## config.mk

```make
export PLATFORM = asap7
export DESIGN_NAME = ps2_host_tx_flat
export DESIGN_NICKNAME = d
export VERILOG_FILES = /design/src/rtl/ps2_host_tx_if.sv /design/src/rtl/ps2_host_tx.sv /design/src/flat_wrapper.sv
export SDC_FILE = /design/constraint.sdc
export NUM_CORES = 1
export LEC_CHECK = 0
export BUFFER_PORTS_ARGS = -buffer_cell BUFx4_ASAP7_75t_R
export CAP_MARGIN = 40
export CORE_UTILIZATION = 60
export CORNER = BC
export CTS_BUF_LIST = BUFx8_ASAP7_75t_R BUFx16f_ASAP7_75t_R
export DETAILED_ROUTE_END_ITERATION = 10
export PLACE_DENSITY = 0.8
export SLEW_MARGIN = 20
export SYNTH_ARGS = -nofsm -noshare
export SYNTH_HDL_FRONTEND = slang
export SYNTH_SLANG_ARGS = --single-unit
```

## constraint.sdc

```tcl
# times in ps, capacitances in fF
create_clock -name clk -period 270 [get_ports clk]
set_input_delay 0 -clock clk [delete_from_list [all_inputs] [get_ports clk]]
set_output_delay 0 -clock clk [all_outputs]
set_load 0.5 [all_outputs]
```

## src/rtl/ps2_host_tx_if.sv

```systemverilog
// ps2_host_tx_if: command/status handshake plus PS/2 pad levels and open-drain enables
interface ps2_host_tx_if;
  logic [7:0] tx_data;
  logic       tx_start;
  logic       tx_busy;
  logic       tx_done;
  logic       tx_err;
  logic [1:0] tx_err_code;
  logic       ps2_clk_in;
  logic       ps2_data_in;
  logic       ps2_clk_oe;
  logic       ps2_data_oe;
  modport master (
    output tx_data, tx_start, ps2_clk_in, ps2_data_in,
    input  tx_busy, tx_done, tx_err, tx_err_code, ps2_clk_oe, ps2_data_oe
  );
  modport slave (
    input  tx_data, tx_start, ps2_clk_in, ps2_data_in,
    output tx_busy, tx_done, tx_err, tx_err_code, ps2_clk_oe, ps2_data_oe
  );
endinterface

```

## src/rtl/ps2_host_tx.sv

```systemverilog
// ps2_host_tx: host-to-device PS/2 command byte transmitter with glitch filtering and watchdogs
module ps2_host_tx #(
  parameter int CLK_FREQ_HZ      = 65_000_000,
  parameter int INHIBIT_US       = 100,
  parameter int RTS_US           = 1,
  parameter int START_TIMEOUT_US = 15000,
  parameter int BIT_TIMEOUT_US   = 2000,
  parameter int FILTER_LEN       = 8
) (
  input  logic         clk,
  input  logic         rst,
  ps2_host_tx_if.slave bus
);
  localparam int US          = CLK_FREQ_HZ / 1_000_000;
  localparam int INHIBIT_CYC = INHIBIT_US * US;
  localparam int RTS_CYC     = RTS_US * US;
  localparam int START_CYC   = START_TIMEOUT_US * US;
  localparam int BIT_CYC     = BIT_TIMEOUT_US * US;
  localparam int M1          = INHIBIT_CYC > RTS_CYC ? INHIBIT_CYC : RTS_CYC;
  localparam int M2          = START_CYC > BIT_CYC ? START_CYC : BIT_CYC;
  localparam int CW          = $clog2((M1 > M2 ? M1 : M2) + 1);
  localparam int FW          = $clog2(FILTER_LEN + 1);

  typedef enum logic [2:0] {IDLE, INHIBIT, RTS, SHIFT, ACK, WAIT_IDLE, DONE, ERR} state_t;

  state_t             state_q, state_d;
  logic [CW-1:0]      cnt_q, cnt_d;
  logic [9:0]         shreg_q, shreg_d;
  logic [3:0]         bitcnt_q, bitcnt_d;
  logic               clk_oe_q, clk_oe_d, data_oe_q, data_oe_d;
  logic               busy_q, busy_d, done_q, done_d, err_q, err_d;
  logic [1:0]         code_q, code_d;
  logic [1:0]         sync1_q, sync1_d, sync2_q, sync2_d, filt_q, filt_d;
  logic [1:0][FW-1:0] fcnt_q, fcnt_d;
  logic [1:0]         flip;
  logic [1:0]         ecode;
  logic               fall, expire, to_err;

  // bit 0 tracks the clock pad, bit 1 the data pad
  always_comb begin
    sync1_d = {bus.ps2_data_in, bus.ps2_clk_in};
    sync2_d = sync1_q;
    flip    = '0;
    filt_d  = filt_q;
    fcnt_d  = fcnt_q;
    for (int i = 0; i < 2; i++) begin
      flip[i]   = sync2_q[i] != filt_q[i] && fcnt_q[i] == FW'(FILTER_LEN - 1);
      filt_d[i] = flip[i] ? sync2_q[i] : filt_q[i];
      fcnt_d[i] = (sync2_q[i] == filt_q[i] || flip[i]) ? '0 : fcnt_q[i] + 1'b1;
    end
    fall = filt_q[0] & flip[0];
  end

  always_comb begin
    state_d   = state_q;
    cnt_d     = cnt_q;
    shreg_d   = shreg_q;
    bitcnt_d  = bitcnt_q;
    clk_oe_d  = clk_oe_q;
    data_oe_d = data_oe_q;
    busy_d    = busy_q;
    done_d    = 1'b0;
    err_d     = 1'b0;
    code_d    = code_q;
    expire    = cnt_q == '0;
    to_err    = 1'b0;
    ecode     = bitcnt_q == '0 ? 2'b01 : 2'b10;
    case (state_q)
      IDLE: if (bus.tx_start) begin
        state_d  = INHIBIT;
        busy_d   = 1'b1;
        clk_oe_d = 1'b1;
        cnt_d    = CW'(INHIBIT_CYC - 1);
        shreg_d  = {1'b1, ~^bus.tx_data, bus.tx_data};
        bitcnt_d = '0;
      end
      INHIBIT: if (expire) begin
        state_d   = RTS;
        data_oe_d = 1'b1;
        cnt_d     = CW'(RTS_CYC - 1);
      end else cnt_d = cnt_q - 1'b1;
      RTS: if (expire) begin
        state_d  = SHIFT;
        clk_oe_d = 1'b0;
        cnt_d    = CW'(START_CYC - 1);
      end else cnt_d = cnt_q - 1'b1;
      SHIFT: if (fall) begin
        data_oe_d = ~shreg_q[0];
        shreg_d   = shreg_q >> 1;
        bitcnt_d  = bitcnt_q + 1'b1;
        cnt_d     = CW'(BIT_CYC - 1);
        state_d   = bitcnt_q == 4'd9 ? ACK : SHIFT;
      end else if (expire) to_err = 1'b1;
      else cnt_d = cnt_q - 1'b1;
      ACK: if (fall) begin
        to_err  = filt_q[1];
        ecode   = 2'b11;
        state_d = WAIT_IDLE;
        cnt_d   = CW'(BIT_CYC - 1);
      end else if (expire) to_err = 1'b1;
      else cnt_d = cnt_q - 1'b1;
      WAIT_IDLE: if (&filt_q) begin
        state_d = DONE;
        done_d  = 1'b1;
        busy_d  = 1'b0;
      end else if (expire) to_err = 1'b1;
      else cnt_d = cnt_q - 1'b1;
      default: state_d = IDLE;
    endcase
    if (to_err) begin
      state_d   = ERR;
      err_d     = 1'b1;
      code_d    = ecode;
      busy_d    = 1'b0;
      clk_oe_d  = 1'b0;
      data_oe_d = 1'b0;
    end
  end

  always_ff @(posedge clk) begin
    if (rst) begin
      state_q   <= IDLE;
      cnt_q     <= '0;
      shreg_q   <= '0;
      bitcnt_q  <= '0;
      clk_oe_q  <= 1'b0;
      data_oe_q <= 1'b0;
      busy_q    <= 1'b0;
      done_q    <= 1'b0;
      err_q     <= 1'b0;
      code_q    <= 2'b00;
      sync1_q   <= 2'b11;
      sync2_q   <= 2'b11;
      filt_q    <= 2'b11;
      fcnt_q    <= '0;
    end else begin
      state_q   <= state_d;
      cnt_q     <= cnt_d;
      shreg_q   <= shreg_d;
      bitcnt_q  <= bitcnt_d;
      clk_oe_q  <= clk_oe_d;
      data_oe_q <= data_oe_d;
      busy_q    <= busy_d;
      done_q    <= done_d;
      err_q     <= err_d;
      code_q    <= code_d;
      sync1_q   <= sync1_d;
      sync2_q   <= sync2_d;
      filt_q    <= filt_d;
      fcnt_q    <= fcnt_d;
    end
  end

  assign bus.tx_busy     = busy_q;
  assign bus.tx_done     = done_q;
  assign bus.tx_err      = err_q;
  assign bus.tx_err_code = code_q;
  assign bus.ps2_clk_oe  = clk_oe_q;
  assign bus.ps2_data_oe = data_oe_q;
endmodule

```

## src/flat_wrapper.sv

```systemverilog
// flat-port wrapper written by rule: the top's interface ports become plain ports
module ps2_host_tx_flat 
#(
  parameter int CLK_FREQ_HZ      = 65_000_000,
  parameter int INHIBIT_US       = 100,
  parameter int RTS_US           = 1,
  parameter int START_TIMEOUT_US = 15000,
  parameter int BIT_TIMEOUT_US   = 2000,
  parameter int FILTER_LEN       = 8
)
  (clk, rst, bus_tx_data, bus_tx_start, bus_ps2_clk_in, bus_ps2_data_in, bus_tx_busy, bus_tx_done, bus_tx_err, bus_tx_err_code, bus_ps2_clk_oe, bus_ps2_data_oe);
  ps2_host_tx_if bus_i ();
  input  logic clk;
  input  logic rst;
  input wire logic [$bits(bus_i.tx_data)-1:0] bus_tx_data;
  input wire logic [$bits(bus_i.tx_start)-1:0] bus_tx_start;
  input wire logic [$bits(bus_i.ps2_clk_in)-1:0] bus_ps2_clk_in;
  input wire logic [$bits(bus_i.ps2_data_in)-1:0] bus_ps2_data_in;
  output wire logic [$bits(bus_i.tx_busy)-1:0] bus_tx_busy;
  output wire logic [$bits(bus_i.tx_done)-1:0] bus_tx_done;
  output wire logic [$bits(bus_i.tx_err)-1:0] bus_tx_err;
  output wire logic [$bits(bus_i.tx_err_code)-1:0] bus_tx_err_code;
  output wire logic [$bits(bus_i.ps2_clk_oe)-1:0] bus_ps2_clk_oe;
  output wire logic [$bits(bus_i.ps2_data_oe)-1:0] bus_ps2_data_oe;
  assign bus_i.tx_data = bus_tx_data;
  assign bus_i.tx_start = bus_tx_start;
  assign bus_i.ps2_clk_in = bus_ps2_clk_in;
  assign bus_i.ps2_data_in = bus_ps2_data_in;
  assign bus_tx_busy = bus_i.tx_busy;
  assign bus_tx_done = bus_i.tx_done;
  assign bus_tx_err = bus_i.tx_err;
  assign bus_tx_err_code = bus_i.tx_err_code;
  assign bus_ps2_clk_oe = bus_i.ps2_clk_oe;
  assign bus_ps2_data_oe = bus_i.ps2_data_oe;
  ps2_host_tx #(.CLK_FREQ_HZ(CLK_FREQ_HZ), .INHIBIT_US(INHIBIT_US), .RTS_US(RTS_US), .START_TIMEOUT_US(START_TIMEOUT_US), .BIT_TIMEOUT_US(BIT_TIMEOUT_US), .FILTER_LEN(FILTER_LEN)) u_core (.clk(clk), .rst(rst), .bus(bus_i));
endmodule
```

==> flow_summary_export.csv, run 1 <==
group,metric,value,unit
floorplan,die_x,11.1,µm
placed_design,port-buffer-count,19,
drt,vias,3564,
global_routing,grt_pass1_vias,3346,
global_routing,overflow,0,
setup_path,slowest_delay,52,ps
logic_synthesis,synthArstFlopShare,0,
setup_path,cp_cell_sequence,"OR3x1, OR4x1, OA21x2, AO221x2, OA211x2, OAI22x1",
setup_path,crit_fanout,11,
timing,setup_slack,22.0,ps
timing,report.final.slew_viol_count,0,
logic_synthesis,syn_avg_cell_area,0.136,µm²
clock_tree,post-cts-setup-buffers,0,
global_routing,grt_pass1_wl,1510,µm
clock_tree,cts_max_path_buffers,2,
finish,syn_to_final_growth,12.9,%
floorplan,core_area,80.8,µm²
logic_synthesis,yosysSeqAreaShare,0.340,
min_path,hold_path_class,"primary input to flop",
floorplan,die_y,11.1,µm
drt,postRouteWirelength,909,µm
logic_synthesis,ys_warn_count,1,
placed_design,routabilityCongestion,0.573,
logic_synthesis,synth_nets,380,
finish,fin_util,0.695,
timing,setup_tns,0,ps
drt,wl_m4,75,µm
min_path,hold-path-cell-count,4,
power,cellPowerDensity,30700,nW/µm²
timing,clock.fmax,4030,MHz
drt,wl_m3,486,µm
timing,finalCritPeriodShare,0.918,
global_routing,track_usage,0.0940,
timing,relSlewSlack,0.723,
drt,wl_per_cell,1.93,µm
floorplan,num_rows,33,
floorplan,initial_core_util,0.616,
setup_path,cp_slowest_cell,"OR4x1",
global_routing,grt_max_degree,35,
outcome,status,"complete, no violations",
power,p_leak,35.1,nW
logic_synthesis,synth.most_common_cell,"DFFHQNx1",
setup_path,cp-start-kind,"flop",
placed_design,place.detailed.hpwl,641,µm
logic_synthesis,syn_area,49.8,µm²
clock_tree,cts_buffers,9,
logic_synthesis,synth_ff_type,"DFFHQNx1",
timing,setup_violations,0,
logic_synthesis,ys_top_cells_by_area,"DFFHQNx1 (34%), AOI211x1 (7.4%), NAND2x1 (4.9%), OA21x2 (4.7%), XNOR2x2 (4.5%)",
setup_path,crit_type,"flop to flop",
drt,drt-pass1-iter-count,3,
drt,drt_iter0_drc,119,
clock_tree,clk_latency,40,ps
logic_synthesis,synth_top_cell_by_area,"DFFHQNx1",
drt,via_per_inst,7.57,
drt,drc_errors,0,
clock_tree,clock_sinks,58,
timing,tightest_slew,88.8,ps
clock_tree,h-tree-depth,3,
clock_tree,path_clk_slew,12,ps
logic_synthesis,synth_commonest_cells,"DFFHQNx1 (58), NAND2x1 (28), AND3x1 (24), AO21x1 (23), OA21x2 (23)",
setup_path,critPathArrivalTime,276,ps
setup_path,worstPathRequired,298,ps
setup_path,reg2regPathDepth,6,
drt,wl_m2,326,µm
floorplan,die_area,123,µm²
setup_path,end_kind,"flop",
finish,drive_gt1_frac,0.385,
floorplan,io_pins,20,
run,drv_cap,0,
timing,hold_violations,0,
clock_tree,cts_tree,"done",
clock_tree,cts_resized,0,
finish,antenna_cells,0,
clock_tree,cts_root_buffer,"BUFx8",
logic_synthesis,synthCells,367,
logic_synthesis,synthDistinctLibCells,36,
timing,fin_skew,2.65,ps
timing,rsz0062_at_grt,"no",
drt,postRouteAntennaNets,0,
logic_synthesis,synth_top_cell_area_share,0.340,
finish,fin_nets,413,
timing,min_period,248,ps
logic_synthesis,synth-seq-cells,58,
placed_design,pre_cts_ws,28.0,ps
power,ir_worst_vdd,9580,µV
-- logic make-up after synthesis --
| logic type | count (synthesis) | share of synthesized area |
|---|---|---|
| flops | 58 | 0.340 |
| buf+inv | 46 | 0.0586 |
| simple gates | 128 | 0.250 |
| compound gates | 109 | 0.268 |
| xor+xnor | 26 | 0.0840 |
-- final cells by class --
class	instances	area (µm²)
Tap cell	66	1.92
Clock buffer	11	2.07
Inverter	23	1.02
Sequential cell	58	16.9
Timing Repair Buffer	45	4.01
Multi-Input combinational cell	263	30.0
Fill cell	405	24.6
Clock inverter	5	0.306
-- cell usage in the layout (no fill, tap or decap), types with 2 or more instances in the layout --
cell and n:
DFFHQNx1 58, NAND2x1 28, AND3x1 24, INVx1 23, OA21x2 23, AO21x1 23
AOI211x1 21, BUFx4 19, OA211x2 17, AND2x2 15, XNOR2x2 14, BUFx2 14
OR3x1 13, AND4x1 12, BUFx3 12, XOR2x2 11, NOR2x1 11, BUFx8 10
OAI21x1 8, OR2x2 7, AOI21x1 5, AND5x1 4, NAND3x1 4, OAI22x1 4
INVx2 3, OR4x1 3, AO32x1 3, AND5x2 2, OR5x1 2, OA22x2 2
INVx3 2
-- metrics by stage --
stage | cells | power (mW) | area [µm²] | hold WS (ps)
detailed placement | 441 | 1.38 | 52.8 | 21.8
global route | 471 | 1.77 | 56.2 | 2.64
finish | 471 | 1.73 | 56.2 | 2.98
floorplan | 367 | 1.31 | 49.8 | 4.55
global placement | 441 | 1.37 | 52.8 | 21.9
CTS | 471 | 1.72 | 56.2 | 2.27
-- critical path, delay by kind of cell, from the launching register on --
kind               cells  cell delay [ps]
AOI/OAI and AO/OA      4               98
DFF                    1               48
and+or+nand+nor        2               87
-- worst paths after layout --
path,from,endpoint,slack (ps)
max,u_core.fcnt_q[1],u_core.cnt_q[1],22
min,bus_ps2_data_in,u_core.sync1_q[1],3
max reg2reg,u_core.fcnt_q[1],u_core.cnt_q[1],22
min reg2reg,u_core.sync1_q[1],u_core.sync2_q[1],31
-- per-layer routing --
metal | global-route usage | share of wire
M2 | 0.202 | 0.36
M3 | 0.201 | 0.53
M4 | 0.0273 | 0.083
M5 | 0.0232 | 0.023
M6 | 0 | 0
M7 | 0 | 0
-- state kept, by name, summed over array words and instances (netlist names) --
signal                  flops
u_core.bus.tx_err           1
u_core.bus.tx_done          1
u_core.fcnt_q               8
u_core.bus.tx_err_code      2
u_core.bitcnt_q             4
u_core.sync2_q              2
u_core.shreg_q             10
u_core.bus.ps2_clk_oe       1
u_core.bus.tx_busy          1
u_core.filt_q               2
u_core.state_q              3
u_core.cnt_q               20
u_core.bus.ps2_data_oe      1
u_core.sync1_q              2
-- power breakdown --
part	total, mW	internal (mW)	switching, mW	leakage [nW]
combinational	0.856	0.450	0.406	23.8
clock	0.340	0.206	0.134	2.03
sequential	0.529	0.442	0.0872	9.24
-- what timing repair did --
| action | CTS | global route |
|---|---|---|
| hold buffers | 14 | 0 |
| hold endpoints to repair | 21 | 0 |
| endpoints found under the setup margin | 0 | 0 |
No activity file was read; power rests on OpenSTA's default activity.
==> inputs of run 2 (changes only) <==
- CORE_ASPECT_RATIO: not set -> 2
==> run 2 against run 1 <==
Effect of this change: via count is 4.1% lower; worst setup slack better by 3.7 ps; combinational power up 1%; die area increased by 1.8%; critical path depth did not move; critical endpoint unchanged; clock skew shrank 0.098 ps; global-route usage grew 0.40 points.
==> flow_summary_export.csv, run 2 (same netlist as run 1, synthesis figures left out) <==
group,metric,value,unit
placed_design,port-buffer-count,19,
placed_design,dp_cells,470,
clock_tree,clk_latency,40,ps
setup_path,cp_slowest_cell,"OR4x1",
placed_design,pre_cts_ws,27.1,ps
floorplan,core_area,80.9,µm²
setup_path,crit_fanout,11,
clock_tree,cts_root_buffer,"BUFx8",
drt,postRouteWirelength,936,µm
setup_path,path_buf_inv,0,
finish,reg_top3,"u_core.cnt_q: 20 flops, u_core.shreg_q: 10 flops, u_core.fcnt_q: 8 flops",
global_routing,overflow,0,
finish,fin_util,0.703,
timing,rsz0062_at_grt,"no",
finish,top_register,"u_core.cnt_q",
clock_tree,path_clk_slew,11,ps
power,ir_worst_vdd,5690,µV
placed_design,place.detailed.hpwl,703,µm
clock_tree,clock_sinks,58,
min_path,hold_path_class,"primary input to flop",
clock_tree,h-tree-depth,3,
finish,drive_gt1_frac,0.387,
floorplan,num_rows,47,
drt,drc_errors,0,
placed_design,place_area,53.7,µm²
floorplan,die_area,126,µm²
finish,largest_reg_flops,20,
setup_path,slowest_delay,52,ps
drt,via_per_inst,6.83,
clock_tree,cts_buffers,9,
clock_tree,cts_max_path_buffers,2,
global_routing,grt_pass1_vias,3413,
setup_path,worstPathRequired,299,ps
run,drv_cap,0,
drt,postRouteAntennaNets,0,
finish,instances_no_fill,500,
placed_design,routabilityCongestion,0.544,
timing,finalCritPeriodShare,0.905,
timing,tightest_slew,107,ps
drt,wl_per_cell,1.87,µm
setup_path,cp-start-kind,"flop",
floorplan,initial_core_util,0.616,
timing,min_period,244,ps
finish,syn_to_final_growth,14.2,%
drt,drt_iter0_drc,58,
power,p_leak,35.0,nW
setup_path,path_delay_family,"compound AO/OA/AOI/OAI gates",
timing,setup_tns,0,ps
floorplan,die_x,8.44,µm
clock_tree,post-cts-setup-buffers,0,
floorplan,die_y,14.9,µm
global_routing,grt_max_degree,35,
finish,final_cell_mix,"DFFHQNx1 (58), NAND2x1 (28), AND3x1 (24)",
drt,vias,3417,
finish,final_common_cell,"DFFHQNx1",
setup_path,crit_type,"flop to flop",
power,power,1.70,mW
timing,setup_slack,25.7,ps
timing,fin_skew,2.55,ps
drt,drt-pass1-iter-count,4,
global_routing,grt_pass1_wl,1560,µm
timing,clock.fmax,4090,MHz
timing,setup_violations,0,
timing,relSlewSlack,0.667,
setup_path,critPathArrivalTime,273,ps
setup_path,end_kind,"flop",
global_routing,track_usage,0.0980,
finish,antenna_cells,0,
finish,postLayoutCellArea,56.9,µm²
setup_path,cp_cell_sequence,"OR3x1, OR4x1, OA21x2, AO221x2, OA211x2, OAI22x1",
finish,fin_nets,414,
floorplan,io_pins,20,
clock_tree,cts_tree,"done",
timing,hold_violations,0,
power,cellPowerDensity,29800,nW/µm²
timing,report.final.slew_viol_count,0,
timing,hold_ws,3.56,ps
outcome,status,"complete, no violations",
## run 2: changes by cell type in the layout (fill, tap and decap cells not counted), sizes merged
cell,previous run,this run
INV,28,29
## run 2: per-layer routing
layer  track usage  wire length, µm
M2           0.170              288
M3           0.237              572
M7               0                0
M4          0.0208               40
M5          0.0384               35
M6               0                0
## run 2: report_power, final
part	internal [mW]	switching, mW	leakage [nW]
clock	0.175	0.133	1.77
combinational	0.450	0.417	24.0
sequential	0.442	0.0797	9.24
## run 2: final cells by class
type | instances | area (µm²)
Clock buffer | 10 | 1.75
Clock inverter | 6 | 0.394
Fill cell | 424 | 24.0
Inverter | 23 | 1.02
Multi-Input combinational cell | 263 | 30.0
Sequential cell | 58 | 16.9
Tap cell | 94 | 2.74
Timing Repair Buffer | 46 | 4.10
## run 2: path summary, 6_finish.rpt
path / cells after the start / slack, ps / end / from
max: 6 / 26 / u_core.cnt_q[1] / u_core.fcnt_q[1]
max reg2reg: 6 / 26 / u_core.cnt_q[1] / u_core.fcnt_q[1]
min reg2reg: 1 / 32 / u_core.sync2_q[0] / u_core.sync1_q[0]
min: 4 / 4 / u_core.sync1_q[1] / bus_ps2_data_in
## run 2: what timing repair did
action                    4_1_cts  5_1_grt
hold buffers                   14        0
resized for setup               0        0
hold endpoints to repair       29        0
## run 2: tightest hold or removal path: stages
cell and delay, ps:
BUFx2 10, BUFx4 17, BUFx2 12, OR2x2 15
